The PDK used here is ASAP7 with modified .lib files: the timing, capacitance and power values were changed, while the .lef, .gds and wire RC files are unchanged. All results below are for the modified .lib, and differ from what the original PDK gives.

<file path="src/rtl/clock_time_sched.sv">
// Time-of-day keeper for the VGA clock with frame-synchronous display snapshot.
// Latency: display/hour_tick/update_pulse follow frame_start by 1 clk; load_err follows an accept by 1 clk.
// Backpressure: load_ready is low from an accepted load until the commit that shows it, so at most one load per frame.
//
// Ports:
//   clk, reset                 clock and synchronous active-high reset
//   freeze                     (only with TIME_FREEZE_EN) holds the prescaler while high
//   frame_start                1-cycle pulse at vertical blanking; triggers a display commit
//   load_valid/load_ready      time-load handshake; load_hour/load_minute/load_second carry the word
//   load_err                   1-cycle pulse after an out-of-range word was accepted and dropped
//   hour_disp/minute_disp/second_disp/hour_tick   committed display snapshot
//   update_pulse               1-cycle pulse whenever the snapshot is refreshed
//
// Optional feature macro: TIME_FREEZE_EN (adds the freeze input).

module clock_time_sched #(
    parameter int TICKS_PER_SEC = 40_000_000
) (
    input  logic       clk,
    input  logic       reset,
`ifdef TIME_FREEZE_EN
    input  logic       freeze,
`endif
    input  logic       frame_start,
    input  logic       load_valid,
    input  logic [4:0] load_hour,
    input  logic [5:0] load_minute,
    input  logic [5:0] load_second,
    output logic       load_ready,
    output logic       load_err,
    output logic [4:0] hour_disp,
    output logic [5:0] minute_disp,
    output logic [5:0] second_disp,
    output logic [5:0] hour_tick,
    output logic       update_pulse
);

    // Prescaler width; a degenerate 1-cycle tick still needs one bit of state.
    localparam int PW = (TICKS_PER_SEC > 1) ? $clog2(TICKS_PER_SEC) : 1;
    localparam logic [PW-1:0] PRE_MAX = PW'(TICKS_PER_SEC - 1);

    typedef enum logic [1:0] {
        IDLE   = 2'd0,
        PEND   = 2'd1,
        COMMIT = 2'd2
    } state_t;

    state_t state;
    state_t state_nxt;

    // Live (running) time; the display registers only sample it at frame start.
    logic [4:0]    hour;
    logic [5:0]    minute;
    logic [5:0]    second;
    logic [PW-1:0] presc;

    logic accept;
    logic in_range;
    logic load_ok;
    logic run;
    logic presc_wrap;
    logic tick;

    // ------------------------------------------------------------------
    // Handshake and range check
    // ------------------------------------------------------------------
    always_comb begin
        accept   = load_valid & load_ready;
        in_range = (load_hour <= 5'd11) && (load_minute <= 6'd59) && (load_second <= 6'd59);
        load_ok  = accept & in_range;
    end

    // ------------------------------------------------------------------
    // Tick generation. A successful load restarts the prescaler and
    // swallows any tick that would have landed in the same cycle.
    // ------------------------------------------------------------------
    always_comb begin
`ifdef TIME_FREEZE_EN
        run = ~freeze;
`else
        run = 1'b1;
`endif
        presc_wrap = (presc == PRE_MAX);
        tick       = run & presc_wrap & ~load_ok;
    end

    // ------------------------------------------------------------------
    // Load scheduler: IDLE accepts, PEND waits for the frame that will
    // show the loaded time, COMMIT is the one-cycle hand-back to IDLE.
    // ------------------------------------------------------------------
    always_comb begin
        state_nxt = state;
        case (state)
            IDLE: begin
                if (load_ok) begin
                    state_nxt = PEND;
                end
            end
            PEND: begin
                if (frame_start) begin
                    state_nxt = COMMIT;
                end
            end
            COMMIT: begin
                state_nxt = IDLE;
            end
            default: begin
                state_nxt = IDLE;
            end
        endcase
    end

    always_ff @(posedge clk) begin
        if (reset) begin
            state <= IDLE;
        end else begin
            state <= state_nxt;
        end
    end

    // ------------------------------------------------------------------
    // Handshake outputs. load_ready is registered so it stays low while
    // reset is held and rises one cycle after reset releases.
    // ------------------------------------------------------------------
    always_ff @(posedge clk) begin
        if (reset) begin
            load_ready <= 1'b0;
            load_err   <= 1'b0;
        end else begin
            load_ready <= (state_nxt == IDLE);
            load_err   <= accept & ~in_range;
        end
    end

    // ------------------------------------------------------------------
    // Prescaler
    // ------------------------------------------------------------------
    always_ff @(posedge clk) begin
        if (reset) begin
            presc <= '0;
        end else if (load_ok) begin
            presc <= '0;
        end else if (run) begin
            if (presc_wrap) begin
                presc <= '0;
            end else begin
                presc <= presc + 1'b1;
            end
        end
    end

    // ------------------------------------------------------------------
    // Live time: load has priority over the seconds carry chain.
    // ------------------------------------------------------------------
    always_ff @(posedge clk) begin
        if (reset) begin
            hour   <= '0;
            minute <= '0;
            second <= '0;
        end else if (load_ok) begin
            hour   <= load_hour;
            minute <= load_minute;
            second <= load_second;
        end else if (tick) begin
            if (second == 6'd59) begin
                second <= '0;
                if (minute == 6'd59) begin
                    minute <= '0;
                    if (hour == 5'd11) begin
                        hour <= '0;
                    end else begin
                        hour <= hour + 5'd1;
                    end
                end else begin
                    minute <= minute + 6'd1;
                end
            end else begin
                second <= second + 6'd1;
            end
        end
    end

    // ------------------------------------------------------------------
    // Display snapshot. Samples the live registers before this cycle's
    // load/tick lands, so a load accepted on a frame_start cycle shows
    // up only at the following frame. hour_tick places the hour hand
    // between hour marks: five ticks per hour plus one per 12 minutes.
    // ------------------------------------------------------------------
    always_ff @(posedge clk) begin
        if (reset) begin
            hour_disp    <= '0;
            minute_disp  <= '0;
            second_disp  <= '0;
            hour_tick    <= '0;
            update_pulse <= 1'b0;
        end else begin
            update_pulse <= frame_start;
            if (frame_start) begin
                hour_disp   <= hour;
                minute_disp <= minute;
                second_disp <= second;
                hour_tick   <= 6'(({3'b000, hour} * 8'd5) + ({2'b00, minute} / 8'd12));
            end
        end
    end

endmodule

</file>
<file path="config.mk">
export PLATFORM = asap7
export DESIGN_NAME = clock_time_sched
export DESIGN_NICKNAME = d
export VERILOG_FILES = /design/src/rtl/clock_time_sched.sv
export SDC_FILE = /design/constraint.sdc
export NUM_CORES = 1
export LEC_CHECK = 0
export BUFFER_PORTS_ARGS = -buffer_cell BUFx4_ASAP7_75t_R
export CELL_PAD_IN_SITES_DETAIL_PLACEMENT = 1
export CELL_PAD_IN_SITES_GLOBAL_PLACEMENT = 1
export CORE_MARGIN = 2
export CORE_UTILIZATION = 45
export CORNER = TC
export DETAILED_ROUTE_END_ITERATION = 10
export PLACE_DENSITY_LB_ADDON = 0.1
export SLEW_MARGIN = 20
export SYNTH_ARGS = -nofsm -noshare
export SYNTH_HDL_FRONTEND = slang
export SYNTH_SLANG_ARGS = --single-unit
export TC_NLDM_LIB_FILES = /design/modified/asap7sc7p5t_AO_RVT_TT_nldm_211120.lib /design/modified/asap7sc7p5t_INVBUF_RVT_TT_nldm_220122.lib /design/modified/asap7sc7p5t_OA_RVT_TT_nldm_211120.lib /design/modified/asap7sc7p5t_SIMPLE_RVT_TT_nldm_211120.lib /design/modified/asap7sc7p5t_SEQ_RVT_TT_nldm_220123.lib
</file>
<file path="constraint.sdc">
# times in ps, capacitances in fF
create_clock -name clk -period 560 [get_ports clk]
set_clock_uncertainty 15 [all_clocks]
set_input_delay 112 -clock clk [delete_from_list [all_inputs] [get_ports clk]]
set_output_delay 112 -clock clk [all_outputs]
set_load 2 [all_outputs]
</file>
<file path="asap7_excerpts/config.mk">
# Excerpt of asap7/config.mk
# The design's config.mk overrides what is set with ?=.
export DONT_USE_CELLS          = *x1p*_ASAP7* *xp*_ASAP7*
export DONT_USE_CELLS          += SDF* ICG*
export PLACE_DENSITY ?= 0.60
export MIN_ROUTING_LAYER       ?= M2
export MIN_CLK_ROUTING_LAYER   ?= M4
export MAX_ROUTING_LAYER       ?= M7
</file>
<file path="asap7_excerpts/tech.lef">
# Excerpt of asap7/lef/asap7_tech_1x_201209.lef
LAYER M1
  TYPE ROUTING ;
  DIRECTION VERTICAL ;
  PITCH 0.036 ;
  WIDTH 0.018 ;
END M1
LAYER M2
  TYPE ROUTING ;
  DIRECTION HORIZONTAL ;
  WIDTH 0.018 ;
  PITCH 0.045 0.036 ;
END M2
LAYER M3
  TYPE ROUTING ;
  DIRECTION VERTICAL ;
  PITCH 0.036 ;
  WIDTH 0.018 ;
END M3
LAYER M4
  TYPE ROUTING ;
  DIRECTION HORIZONTAL ;
  PITCH 0.048 ;
  WIDTH 0.024 ;
END M4
LAYER M5
  TYPE ROUTING ;
  DIRECTION VERTICAL ;
  PITCH 0.048 ;
  WIDTH 0.024 ;
END M5
LAYER M6
  TYPE ROUTING ;
  DIRECTION HORIZONTAL ;
  PITCH 0.064 ;
  WIDTH 0.032 ;
END M6
LAYER M7
  TYPE ROUTING ;
  DIRECTION VERTICAL ;
  PITCH 0.064 ;
  WIDTH 0.032 ;
  TYPE ROUTING ;
  DIRECTION VERTICAL ;
END M7
# Excerpt of asap7/lef/asap7sc7p5t_28_R_1x_220121a.lef
SITE asap7sc7p5t
  CLASS CORE ;
  SIZE 0.054 BY 0.270 ;
END asap7sc7p5t
</file>
<file path="asap7_excerpts/setRC.tcl">
# Excerpt of asap7/setRC.tcl
# Resistance in kohm and capacitance in fF, per um of wire. Final timing uses extracted values instead.
set_layer_rc -layer M2 -resistance 4.62311E-02 -capacitance 1.84542E-01
set_layer_rc -layer M3 -resistance 3.63251E-02 -capacitance 1.53955E-01
set_layer_rc -layer M4 -resistance 2.03083E-02 -capacitance 1.89434E-01
set_layer_rc -layer M5 -resistance 1.93005E-02 -capacitance 1.71593E-01
set_layer_rc -layer M6 -resistance 1.18619E-02 -capacitance 1.76146E-01
set_layer_rc -layer M7 -resistance 1.25311E-02 -capacitance 1.47030E-01
set_wire_rc -signal -resistance 3.23151E-02 -capacitance 1.73323E-01
set_wire_rc -clock -resistance 5.13971E-02 -capacitance 1.44549E-01
</file>
<file path="asap7_excerpts/modified/cells.lib">
/* modified .lib (not the original values) */
/* An excerpt, not the whole library; the values are the modified ones that the flow read. Cells:
   for some kinds of gate, the type with the most total area after synthesis of the first run. Some
   cells of the worst setup path after layout of the first run are included. Delay tables are given
   for some arcs of that path, cut to the rows and columns near its slews and loads. Where several
   tables fit an arc's edges, the slowest sets its delay; tables that set no delay on this path are
   left out. Further tables are examples, with their first few index points only. All files have the
   units and conditions of the first. Everything else is left out. */
/* /design/modified/asap7sc7p5t_AO_RVT_TT_nldm_211120.lib (modified) */
library (asap7sc7p5t_AO_RVT_TT_nldm_211120) {
  delay_model : table_lookup;
  capacitive_load_unit (1,ff);
  leakage_power_unit : "1pW";
  time_unit : "1ps";
  voltage_unit : "1V";
  input_threshold_pct_fall : 50;
  input_threshold_pct_rise : 50;
  nom_voltage : 0.7;
  output_threshold_pct_fall : 50;
  output_threshold_pct_rise : 50;
  slew_lower_threshold_pct_fall : 10;
  slew_lower_threshold_pct_rise : 10;
  slew_upper_threshold_pct_fall : 90;
  slew_upper_threshold_pct_rise : 90;
  lu_table_template (delay_template_7x7_x1) {
    variable_1 : input_net_transition;
    variable_2 : total_output_net_capacitance;
  }
  cell (AO21x1_ASAP7_75t_R) {
    area : 0.08748;
    leakage_power () {
      value : 183.213;
    }
    pin (Y) {
      direction : output;
      function : "(A1 * A2) + (B)";
      timing () {
        related_pin : "A1";
        timing_sense : positive_unate;
        timing_type : combinational;
        cell_rise (delay_template_7x7_x1) {
          index_1 ("5, 10, 20");
          index_2 ("0.72, 1.44");
          values ( \
            "16.3236, 19.5276", \
            "17.4083, 20.6107", \
            "19.4007, 22.6064" \
          );
        }
      }
    }
    pin (A1) {
      direction : input;
      capacitance : 0.722832;
    }
    pin (A2) {
      direction : input;
      capacitance : 0.741026;
    }
    pin (B) {
      direction : input;
      capacitance : 0.741958;
    }
  }
}
/* /design/modified/asap7sc7p5t_INVBUF_RVT_TT_nldm_220122.lib (modified) */
library (asap7sc7p5t_INVBUF_RVT_TT_nldm_211120) {
  lu_table_template (delay_template_7x7_x1) {
    variable_1 : input_net_transition;
    variable_2 : total_output_net_capacitance;
  }
  cell (BUFx2_ASAP7_75t_R) {
    area : 0.0729;
    leakage_power () {
      value : 128.24;
    }
    pin (Y) {
      direction : output;
      function : "A";
      timing () {
        related_pin : "A";
        timing_sense : positive_unate;
        timing_type : combinational;
        cell_rise (delay_template_7x7_x1) {
          index_1 ("5, 10, 20");
          index_2 ("1.44, 2.88, 5.76");
          values ( \
            "12.6829, 15.1661, 19.6407", \
            "14.0143, 16.4452, 21.0019", \
            "16.4337, 18.8811, 23.336" \
          );
        }
      }
    }
    pin (A) {
      direction : input;
      capacitance : 0.560993;
    }
  }
  cell (INVx1_ASAP7_75t_R) {
    area : 0.04374;
    leakage_power () {
      value : 74.1803;
    }
    pin (Y) {
      direction : output;
      function : "!A";
      timing () {
        related_pin : "A";
        timing_sense : negative_unate;
        timing_type : combinational;
        cell_fall (delay_template_7x7_x1) {
          index_1 ("40, 80");
          index_2 ("2.88, 5.76");
          values ( \
            "29.7457, 42.4093", \
            "40.1679, 57.0424" \
          );
        }
      }
    }
    pin (A) {
      direction : input;
      capacitance : 0.725316;
    }
  }
}
/* /design/modified/asap7sc7p5t_OA_RVT_TT_nldm_211120.lib (modified) */
library (asap7sc7p5t_OA_RVT_TT_nldm_211120) {
  lu_table_template (delay_template_7x7_x1) {
    variable_1 : input_net_transition;
    variable_2 : total_output_net_capacitance;
  }
  power_lut_template (power_template_7x7_x1) {
    variable_1 : input_transition_time;
    variable_2 : total_output_net_capacitance;
  }
  cell (OA211x2_ASAP7_75t_R) {
    area : 0.11664;
    leakage_power () {
      value : 213.902;
    }
    pin (Y) {
      direction : output;
      function : "(A1 * B * C) + (A2 * B * C)";
      timing () {
        related_pin : "C";
        timing_sense : positive_unate;
        timing_type : combinational;
        when : "(A1 * A2 * B)";
        cell_fall (delay_template_7x7_x1) {
          index_1 ("10, 20");
          index_2 ("1.44, 2.88");
          values ( \
            "43.6721, 48.2808", \
            "47.5775, 52.1813" \
          );
        }
      }
      internal_power () {
        related_pin : "C";
        when : "(!A1 * A2 * B)";
        rise_power (power_template_7x7_x1) {
          index_1 ("5, 10, 20");
          index_2 ("1.44, 2.88, 5.76");
          values ( \
            "0.27915, 0.288319, 0.300035", \
            "0.276226, 0.285602, 0.298122", \
            "0.274144, 0.282801, 0.294568" \
          );
        }
      }
    }
    pin (A1) {
      direction : input;
      capacitance : 0.639401;
    }
    pin (A2) {
      direction : input;
      capacitance : 0.677149;
    }
    pin (B) {
      direction : input;
      capacitance : 0.515894;
    }
    pin (C) {
      direction : input;
      capacitance : 0.529835;
    }
  }
}
/* /design/modified/asap7sc7p5t_SIMPLE_RVT_TT_nldm_211120.lib (modified) */
library (asap7sc7p5t_SIMPLE_RVT_TT_nldm_211120) {
  lu_table_template (delay_template_7x7_x1) {
    variable_1 : input_net_transition;
    variable_2 : total_output_net_capacitance;
  }
  power_lut_template (power_template_7x7_x1) {
    variable_1 : input_transition_time;
    variable_2 : total_output_net_capacitance;
  }
  cell (AND3x1_ASAP7_75t_R) {
    area : 0.08748;
    leakage_power () {
      value : 146.102;
    }
    pin (Y) {
      direction : output;
      function : "(A * B * C)";
      timing () {
        related_pin : "A";
        timing_sense : positive_unate;
        timing_type : combinational;
        cell_rise (delay_template_7x7_x1) {
          index_1 ("5, 10");
          index_2 ("0.72, 1.44, 2.88");
          values ( \
            "27.598, 32.3639, 40.5143", \
            "29.2307, 34.0562, 42.113" \
          );
        }
      }
    }
    pin (A) {
      direction : input;
      capacitance : 0.613345;
    }
    pin (B) {
      direction : input;
      capacitance : 0.575136;
    }
    pin (C) {
      direction : input;
      capacitance : 0.574382;
    }
  }
  cell (FAx1_ASAP7_75t_R) {
    area : 0.20412;
    pin (CON) {
      direction : output;
      function : "(!A * !B) + (!A * !CI) + (!B * !CI)";
      timing () {
        related_pin : "CI";
        timing_sense : negative_unate;
        timing_type : combinational;
        when : "(A * !B)";
        cell_fall (delay_template_7x7_x1) {
          index_1 ("10, 20, 40, 80");
          index_2 ("2.88, 5.76, 11.52");
          values ( \
            "24.7638, 39.2486, 68.0705", \
            "27.5704, 41.9699, 70.9094", \
            "33.2025, 47.7758, 76.6493", \
            "43.5466, 59.6662, 88.399" \
          );
        }
      }
    }
    pin (SN) {
      direction : output;
      function : "(A * B * !CI) + (A * !B * CI) + (!A * B * CI) + (!A * !B * !CI)";
    }
    pin (A) {
      direction : input;
      capacitance : 2.101;
    }
    pin (B) {
      direction : input;
      capacitance : 2.29622;
    }
    pin (CI) {
      direction : input;
      capacitance : 1.71863;
    }
  }
  cell (MAJx2_ASAP7_75t_R) {
    area : 0.13122;
    leakage_power () {
      value : 235.969;
    }
    pin (Y) {
      direction : output;
      function : "(A * B) + (A * C) + (B * C)";
    }
    pin (A) {
      direction : input;
      capacitance : 0.687261;
    }
    pin (B) {
      direction : input;
      capacitance : 1.29687;
    }
    pin (C) {
      direction : input;
      capacitance : 1.10286;
    }
  }
  cell (NAND2x1_ASAP7_75t_R) {
    area : 0.08748;
    leakage_power () {
      value : 78.4625;
    }
    pin (Y) {
      direction : output;
      function : "(!A) + (!B)";
      timing () {
        related_pin : "B";
        timing_sense : negative_unate;
        timing_type : combinational;
        cell_fall (delay_template_7x7_x1) {
          index_1 ("5, 10");
          index_2 ("0.72, 1.44");
          values ( \
            "6.32663, 8.39998", \
            "7.89942, 9.96626" \
          );
        }
      }
      internal_power () {
        related_pin : "B";
        rise_power (power_template_7x7_x1) {
          index_1 ("5, 10, 20");
          index_2 ("0.72, 1.44");
          values ( \
            "0.232674, 0.24193", \
            "0.22352, 0.230772", \
            "0.214465, 0.219983" \
          );
        }
      }
    }
    pin (A) {
      direction : input;
      capacitance : 1.24763;
    }
    pin (B) {
      direction : input;
      capacitance : 1.24782;
    }
  }
  cell (NOR2x1_ASAP7_75t_R) {
    area : 0.08748;
    leakage_power () {
      value : 137.866;
    }
    pin (Y) {
      direction : output;
      function : "(!A * !B)";
      timing () {
        related_pin : "B";
        timing_sense : negative_unate;
        timing_type : combinational;
        cell_rise (delay_template_7x7_x1) {
          index_1 ("20, 40");
          index_2 ("1.44, 2.88, 5.76");
          values ( \
            "16.1417, 22.0555, 33.5546", \
            "20.8222, 28.4178, 40.2362" \
          );
        }
      }
    }
    pin (A) {
      direction : input;
      capacitance : 1.34182;
    }
    pin (B) {
      direction : input;
      capacitance : 1.36302;
    }
  }
  cell (OR2x2_ASAP7_75t_R) {
    area : 0.08748;
    pin (Y) {
      direction : output;
      function : "(A) + (B)";
      timing () {
        related_pin : "A";
        timing_sense : positive_unate;
        timing_type : combinational;
        cell_fall (delay_template_7x7_x1) {
          index_1 ("20, 40, 80");
          index_2 ("1.44, 2.88, 5.76");
          values ( \
            "24.8152, 27.9325, 33.1071", \
            "29.0444, 32.188, 37.4195", \
            "35.2421, 38.5715, 43.957" \
          );
        }
      }
    }
    pin (A) {
      direction : input;
      capacitance : 0.704337;
    }
    pin (B) {
      direction : input;
      capacitance : 0.723862;
    }
  }
  cell (OR3x1_ASAP7_75t_R) {
    area : 0.08748;
    leakage_power () {
      value : 141.265;
    }
    pin (Y) {
      direction : output;
      function : "(A) + (B) + (C)";
    }
    pin (A) {
      direction : input;
      capacitance : 0.822198;
    }
    pin (B) {
      direction : input;
      capacitance : 0.768756;
    }
    pin (C) {
      direction : input;
      capacitance : 0.769154;
    }
  }
  cell (XNOR2x2_ASAP7_75t_R) {
    area : 0.16038;
    leakage_power () {
      value : 395.017;
    }
    pin (Y) {
      direction : output;
      function : "(A * B) + (!A * !B)";
      timing () {
        related_pin : "B";
        timing_sense : negative_unate;
        timing_type : combinational;
        when : "!A";
        cell_rise (delay_template_7x7_x1) {
          index_1 ("5, 10");
          index_2 ("1.44, 2.88");
          values ( \
            "23.6888, 26.4629", \
            "24.9794, 27.735" \
          );
        }
      }
    }
    pin (A) {
      direction : input;
      capacitance : 1.01156;
    }
    pin (B) {
      direction : input;
      capacitance : 0.977962;
    }
  }
}
/* /design/modified/asap7sc7p5t_SEQ_RVT_TT_nldm_220123.lib (modified) */
library (asap7sc7p5t_SEQ_RVT_TT_nldm_220123) {
  lu_table_template (delay_template_7x7) {
    variable_1 : input_net_transition;
    variable_2 : total_output_net_capacitance;
  }
  power_lut_template (passive_power_template_7x1) {
    variable_1 : input_transition_time;
  }
  cell (DFFHQNx1_ASAP7_75t_R) {
    area : 0.2916;
    leakage_power () {
      value : 300.955;
    }
    pin (QN) {
      direction : output;
      function : "IQN";
      timing () {
        related_pin : "CLK";
        timing_sense : non_unate;
        timing_type : rising_edge;
        cell_rise (delay_template_7x7) {
          index_1 ("20, 40");
          index_2 ("2.88, 5.76, 11.52, 23.04");
          values ( \
            "50.4555, 60.8349, 79.2698, 114.878", \
            "54.6743, 65.0504, 83.4959, 119.092" \
          );
        }
      }
    }
    pin (CLK) {
      direction : input;
      capacitance : 0.640894;
      internal_power () {
        when : "(!D * !QN)";
        fall_power (passive_power_template_7x1) {
          index_1 ("5, 10");
          values ( \
            "0.751726, 0.747231" \
          );
        }
      }
    }
    pin (D) {
      direction : input;
      capacitance : 0.75441;
    }
    ff (IQN,IQNN) {
      clocked_on : "CLK";
      next_state : "!D";
    }
  }
}
</file>
(results with the modified .lib)
---- Yosys cells after proc, flatten, opt, wreduce, memory -nomap -nowiden ----
Index checks and enable logic that the tools add are counted.
storage, ports and cells
  input port bits ......................... 21
  word-level logic and storage cells ...... 58
  output and inout bits ................... 26
  bits in registers ....................... 71
operators by class
  mux-type cells .......................... 15
  eq/ne operators ......................... 5
  bitwise operators ....................... 6
  $mul .................................... 1
  divide/modulo/power cells ............... 1
  $lt $le $gt $ge ......................... 3
  reduce and logical (&&, ||, !) cells .... 10
  add/sub/neg operators ................... 5
operator list
  operator                 number
  $mux W6                  7
  $add A26 B1 Y26 const B  1
  $eq A26 B26 Y1 const B   1
  $mux W5                  5
  $add A6 B1 Y6 const B    2
  $eq A6 B6 Y1 const B     2
  $le A6 B6 Y1 const B     2
  $div A6 B4 Y8 const B    1
  $add A6 B6 Y6            1
  $mul A5 B3 Y6 const B    1
  $reduce_bool A2 Y1       3
  $add A5 B1 Y5 const B    1
  $eq A5 B4 Y1 const B     1
  $le A5 B4 Y1 const B     1
  $and A1 B1 Y1            4
  $logic_not A2 Y1         2
  $mux W2                  2
  $pmux W2 S2              1
  $reduce_and A3 Y1        1
  $reduce_or A3 Y1         1
  $eq A2 B1 Y1 const B     1
  $logic_and A1 B1 Y1      2
  $not A1 Y1               2
  $reduce_and A2 Y1        1

---- Longest topological paths before layout ----
Gate-level depths: netlist of the first run.
  word-level depth ........................ 8
  depth in mapped cells ................... 12

---- Worst setup path after synthesis of the first run ----
Ideal clock, no wire load.
  path type ............................... reg-to-reg
  start point ............................. register minute[4]
  end point ............................... register hour_tick[4]
  stages on the path, launching flop included .. 13
  clock period less this slack ............ 389.4 ps
  buffers on the path ..................... 1
  data arrival time ....................... 368.7 ps
  setup time .............................. 5.8 ps
  path slack .............................. 170.6 ps
  required time ........................... 539.2 ps
  cell sequence ........................... DFFHQNx1 -> BUFx2 -> INVx1 -> OR3x1 -> OA211x2 -> NOR2x1 -> FAx1 -> OR2x2 -> FAx1 -> XNOR2x2 -> XNOR2x2 -> NAND2x1 -> OA211x2
between the ends
  word-level cells in the longest chain between the ends .. 2
ends and longest elaborated chain
  item                    line  source
  start, declared         53    logic [5:0] minute;
  start signal, assigned  162   minute <= load_minute;
  start signal, assigned  175   minute <= minute + 6'd1;
  $div A6 B4 Y8           202   hour_tick <= 6'(({3'b000, hour} * 8'd5) + ({2'b00, minute} / 8'd12));
  $add A6 B6 Y6           202
  end signal, assigned    202
  end, declared           34    output logic [5:0] hour_tick,
Every way passes these cells.
A chain may end at the register's enable or synchronous reset.

---- Worst setup path after layout of the first run ----
Ends and elaborated chain as after synthesis.

---- Use of the excerpt's cells after synthesis of the first run ----
cells by type
  cell              number  total area (µm²)
  DFFHQNx1          71      20.704
  OA211x2           36      4.199
  NAND2x1           39      3.412
  AND3x1            34      2.974
  INVx1             63      2.756
  OR3x1             26      2.274
  BUFx2             31      2.260
  NOR2x1            20      1.750
  XNOR2x2           9       1.443
  AO21x1            12      1.050
  OR2x2             11      0.962
  MAJx2             4       0.525
  FAx1              2       0.408
  other types (20)  106     12.699
  all cells         464     57.416

---- Worst setup path after layout of the first run, arc by arc ----
With extracted wires. A load is pins plus wire; the timer also models wire resistance, so a delay can differ from the table's value at that load.
launch
  path type ............................... reg-to-reg
  launch clock arrival .................... 48.3 ps
arc by arc
  cell      timing arc  edge in and out  input wire delay (ps)  input transition (ps)  load (fF)  cell delay (ps)
  DFFHQNx1  CLK->QN     rise->rise       0.0                    22.8                   10.07      74.9
  INVx1     A->Y        rise->fall       0.6                    79.0                   4.36       48.4
  OR3x1     B->Y        fall->fall       0.3                    59.4                   0.59       34.6
  OA211x2   B->Y        fall->fall       0.0                    11.0                   2.37       44.8
  NOR2x1    B->Y        fall->rise       0.2                    21.2                   1.75       17.7
  FAx1      CI->CON     rise->fall       0.1                    33.2                   2.89       31.2
  OR2x2     A->Y        fall->fall       0.2                    48.4                   2.41       32.4
  FAx1      B->CON      fall->rise       0.2                    14.0                   1.07       22.7
  XNOR2x2   B->Y        rise->fall       0.1                    34.3                   0.95       33.4
  XNOR2x2   B->Y        fall->rise       0.1                    9.4                    1.28       24.5
  NAND2x1   B->Y        rise->fall       0.1                    9.9                    0.62       7.5
  OA211x2   C->Y        fall->fall       0.1                    16.1                   0.87       44.2
at the end point
  data arrival time ....................... 466.7 ps
  required time ........................... 591.5 ps
  path slack .............................. 124.8 ps

(results with the modified .lib)
==> run metrics, run 1 <==
via count about 4000; post-synthesis sequential area ratio between 30% and 40%; CP max FO 10; worst r2r src minute[4]; worst-skew pair later-pin latency about 50 ps; DRT Wirelength approximately 1200 um; worst vdd ir roughly 3.3 mV; Yosys warnings 1; H-tree depth 3; Die ar. between 200 and 250 um2; Post CTS Setup Buffer Count 0; storage element area 20.7 um2; Synth Net Count 487; hold path cells 1; # resized after CTS 0; WP data arrival approximately 470 ps; top-count cell post-synth DFFHQNx1; Pins Over Slew Limit 0; DRC 0; CTS tree done; Synth top area share between 30% and 40%; mean post-synth cell area 0.124 um2; Maximum Capacitance Violations 0; CP top delay family simple AND/OR/NAND/NOR gates; Final Setup Violations 0; crit-path cells INVx1, OR3x1, OA211x2, NOR2x1, FAx1, OR2x2, FAx1, XNOR2x2, XNOR2x2, NAND2x1, OA211x2; final hold viol count 0; FF-to-FF path depth 11; area leader, netlist DFFHQNx1; Mapped Cells about 460; status completed; Port Buf Inserts 46; share of post-route cells with drive strength above 1 ~34%; max incr delay on CP ~75 ps; worst reg2reg endpoint hour_tick[4]; max frequency about 2300 MHz; Sink Count roughly 70; worst reg-to-reg setup slack 125 ps; worst endpoint required time between 500 and 600 ps; io pins between 40 and 50; hold path startpoint state[1]; first-pass GRT wire length roughly 1900 um; setup TNS 0 ps; Power Density 5890 nW/um2; slowest CP cell DFFHQNx1; Final ANT Viol Nets 0; Crit Path Class flip-flop to flip-flop; DR pass1 iterations 4; final net count roughly 520; clk buf depth 2; Starting Density between 40 and 50%; total power between 0.0003 and 0.0004 W; crit end category flip-flop; Root Driver BUFx4; drt wl/cell 2.07 um; core area 124 um2; Min-Delay Path Class flip-flop to flip-flop; Routability Congestion 0.533; top_reg_cell synth DFFHQNx1; Min Clock Period, post-route 435 ps; Overall Global Routing Usage 6.31%; synth unique cells 33; Iteration-0 DRC Markers between 100 and 150; # hold bufs at CTS 0; GRT Residual Overflow 0; multi-input logic area 31.7 um2; max_slew headroom between 40% and 50%; diodes inserted 0; Hold Path End load_ready; Die Wd between 15 and 20 um; Synth async-reset ratio 0%; filler cell count slightly below 900; vias in the first global route just over 4000; clock-pin slew on the worst setup and hold paths 23 ps; pin count of the biggest net entering global routing between 40 and 50; fin crit share around 78%; num rows 41; Lkg Pwr roughly 80 nW; Worst-Margin Slew 164 ps; Buf/Inv on CP 1; RSZ-0062 raised after global routing no; Area Overhead vs Synth 12.5%; Synth area leaders DFFHQNx1, OA211x2, NAND2x1, AND3x1, INVx1; Die H between 15 and 20 um; DPL Wire Length about 900 um; post-synthesis cell area ~57 um2; TritonCTS Buffers 9; top post-synthesis cells by count DFFHQNx1, INVx1, NAND2x1; Critical Path Start Type flip-flop; Seq cells post-synth 71; Via density roughly 7.1
-- where the power goes --
group	internal [W]	switching (W)	leakage, nW	total [W]
logic	0.0000239	0.0000197	54.8	0.0000437
clock network	0.0000485	0.0000796	2.42	0.000128
registers	0.000203	0.00000574	20.6	0.000209
-- cell usage in the layout, fill, tap and decap left out, drive strengths merged, types with 10 or more instances in the layout --
master	n
AND2	19
AND3	37
AND4	12
AO21	12
BUF	58
DFFHQN	71
INV	68
NAND2	39
NOR2	20
OA21	10
OA211	36
OAI21	10
OR2	11
OR3	26
OR4	10
-- metrics by stage --
stage / hold WS (ps) / cell area [um2] / std cells / util [%] / worst slack (ps)
5_1_grt: 36.2 / 64.6 / 580 / 52.0 / 109
2_1_floorplan: 31.2 / 57.4 / 464 / - / 171
3_3_place_gp: 32.9 / 62.5 / 564 / 50.3 / 133
6_report: 33.3 / 64.6 / 580 / 52.0 / 125
3_5_place_dp: 34.3 / 62.5 / 564 / 50.3 / 126
4_1_cts: 33.8 / 64.6 / 580 / 52.0 / 123
-- kinds of logic after synthesis --
group | after synthesis | synth area share [%]
AOI/OAI and AO/OA | 83 | 17.2
DFF | 71 | 36.1
xor gates and xnor gates | 15 | 4.19
buffers and inverters | 94 | 8.74
and+or+nand+nor | 195 | 32.1
adders and majority gates | 6 | 1.63
-- routing by layer --
| metal | share of wire [%] | track usage (%) | wire length [um] |
|---|---|---|---|
| M4 | 4.1 | 1.55 | 49 |
| M5 | 4.2 | 2.57 | 50 |
| M3 | 53 | 13.9 | 635 |
| M7 | 0 | 0 | 0 |
| M6 | 0 | 0 | 0 |
| M2 | 39 | 12.5 | 464 |
-- registers in the layout, indices dropped and copies added (netlist names), 5 cells and up --
register,flops
hour,5
hour_disp,5
hour_tick,6
minute,6
minute_disp,6
presc,26
second,6
second_disp,6
-- area by class of cell --
| type | instances | share of cell area [%] |
|---|---|---|
| Clock buffer | 9 | 1.42 |
| Clock inverter | 7 | 1.83 |
| Inverter | 63 | 4.27 |
| Multi-Input combinational cell | 299 | 49.1 |
| Sequential cell | 71 | 32.0 |
| Tap cell | 82 | 3.70 |
| Timing Repair Buffer | 49 | 7.67 |
-- how the worst max path moves through the flow --
stage	start	cells after the start	end	slack, ps
final	minute[4]	11	hour_tick[4]	125
after detailed placement	minute[4]	11	hour_tick[4]	126
after global placement	load_minute[5]	7	hour[3]	133
after CTS	minute[4]	11	hour_tick[4]	123
after global routing	minute[4]	11	hour_tick[4]	109
after floorplan	minute[4]	12	hour_tick[4]	171
No activity file was read; power rests on OpenSTA's default activity.
==> run 2, diff against run 1 <==
CORE_UTILIZATION = 42   (was 45)
clock period = 390 ps   (was 560 ps; I/O delays follow)
(results with the modified .lib)
==> run 2 against run 1 <==
Compared with the run above:
- critical path depth unchanged
- total power increased by 50%
- non-clock buffer count increased by 23
- sequential share of layout area is 0.91 points lower
- utilization down 1.5 points
- die area rose by 5.3%
- maximum frequency is 16% higher
- first-iteration DRC count is 29% lower
- critical endpoint unchanged
- combinational power is 57% higher
- worst setup slack got worse by 110 ps
- final cell count increased by 4.1%
==> run metrics, run 2 (synthesis results as in run 1) <==
Area Overhead vs Synth 15.8%; Final Setup Violations 0 (unchanged); DR pass1 iterations 4 (unchanged); Critical Path Start Type flip-flop; GRT Residual Overflow 0 (unchanged); core area 132 um2 (+5.9%); io pins 47 (unchanged); Crit Path Class flip-flop to flip-flop; fin crit share 96.5% (+19 points); Sink Count 71 (unchanged); pin count of the biggest net entering global routing 33 (-28%); crit end category flip-flop; vias in the first global route 4007 (-1.5%); worst endpoint required time 417 ps (-175 ps); status completed; Min Clock Period, post-route 377 ps (-58.6 ps); DRC 0 (unchanged); final hold viol count 0 (unchanged); clock-pin slew on the worst setup and hold paths 19 ps (-4 ps); Overall Global Routing Usage 6.11% (-0.20 points); Starting Density 43.6% (-2.6 points); setup ws final 13.5 ps (-111 ps); worst vdd ir 3.06 mV (-6.8%); Iteration-0 DRC Markers 95 (-29%); first-pass GRT wire length 1950 um (+1.4%); DRT M2 WL 474 um (+2.2%); clk buf depth 2 (unchanged); Routability Congestion 0.540 (+1.3%); CTS tree done; Maximum Capacitance Violations 0 (unchanged); pre-CTS setup slack 17.3 ps (-109 ps); WP data arrival 404 ps (-63 ps); DRT Wirelength 1220 um (+1.6%); max frequency 2660 MHz (+16%); Final Util 50.5% (-1.5 points); # hold bufs at CTS 0 (unchanged); most frequent cells in the layout DFFHQNx1, INVx1, BUFx4; Root Driver BUFx4; max incr delay on CP 45 ps (-30 ps); diodes inserted 0 (unchanged); hold slack 34.3 ps (+1.09 ps); Port Buf Inserts 46 (unchanged); RSZ-0062 raised after global routing no; most common cell after layout, fill and taps aside DFFHQNx1; Post CTS Setup Buffer Count 0 (unchanged); Via density 6.89 (-2.4%); Biggest register presc; TritonCTS Buffers 9 (unchanged); via count 4162 (+1.6%); share of post-route cells with drive strength above 1 36.5% (+2.8 points); final net count 539 (+4.5%); Die Wd 15.7 um (+2.6%); Final ANT Viol Nets 0 (unchanged); Lkg Pwr 81.8 nW (+5.2%); drt wl/cell 2.02 um (-2.5%); Largest register FFs 26 (unchanged); DR WL M3 639 um (+0.63%); max_slew headroom 68.6% (+20 points); setup TNS 0 ps (unchanged); crit-path cells INVx1, OR3x1, OA211x2, NOR2x1, FAx1, OR2x2, FAx1, XNOR2x2, XNOR2x2, NAND2x1, OA211x2; DPL Wire Length 934 um (+5.3%); Power Density 8560 nW/um2 (+45%); Pins Over Slew Limit 0 (unchanged); CP max FO 5 (-5); Min-Delay Path Class flip-flop to flip-flop; worst-skew pair later-pin latency 47 ps (-3 ps); Die H 15.7 um (+2.6%); H-tree depth 3 (unchanged); Worst-Margin Slew 101 ps (-63.7 ps); slowest CP cell OA211x2; num rows 42 (+2.4%); worst reg-to-reg setup slack 13 ps (-111 ps); # resized after CTS 0 (unchanged); M4 WL 63 um (+29%); Die ar. 246 um2 (+5.3%)
==> run 2: cell count changes in the layout (fill, tap and decap cells not counted) <==
cell / delta
CKINVDCx5p33: -2
INVx5: -3
BUFx6f: +2
BUFx10: +3
BUFx3: +24
INVx6: -2
==> run 2: worst paths after layout <==
kind                                start           end  cells after the start
worst min-delay path             state[1]    load_ready                      1
worst min register to register   state[1]    load_ready                      1
worst max register to register  minute[4]  hour_tick[4]                     11
worst max-delay path            minute[4]  hour_tick[4]                     11
==> run 2: final cells by class <==
cell class	count	area (um2)
clock buffer	15	1.79
timing repair buffer	72	7.09
inverter	63	2.76
multi-input combinational	299	31.7
fill	905	65.2
sequential	71	20.7
tap	84	2.45
==> run 2: metal layers <==
layer | vias up | part of all wire [%] | GRT usage, %
M1 | 1700 | - | -
M2 | 2270 | 39 | 12.4
M3 | 148 | 52 | 13.1
M4 | 44 | 5.2 | 1.60
M5 | 0 | 3.4 | 2.31
M6 | 0 | 0 | 0
M7 | - | 0 | 0
==> run 2: metrics by stage <==
stage               power, W  cells  instance area (um2)
CTS                 0.000573    604                 66.5
global route        0.000581    604                 66.5
finish              0.000569    604                 66.5
floorplan           0.000356    464                 57.4
detailed placement  0.000379    589                 64.7
global placement    0.000378    589                 64.7
==> run 2: power by group <==
part	switching (W)	internal, W	total (W)
logic	0.0000312	0.0000376	0.0000688
clock network	0.0000885	0.000113	0.000202
registers	0.00000595	0.000293	0.000299
total	0.000126	0.000443	0.000569
==> run 2: worst max-delay path: cells and delay by family, from the launching register on <==
| kind | cells | cell delay (ps) |
|---|---|---|
| buf+inv | 1 | 27 |
| fa+ha+maj | 2 | 51 |
| simple gates | 4 | 89 |
| compound gates | 2 | 87 |
| xor+xnor | 2 | 58 |
| flops | 1 | 44 |
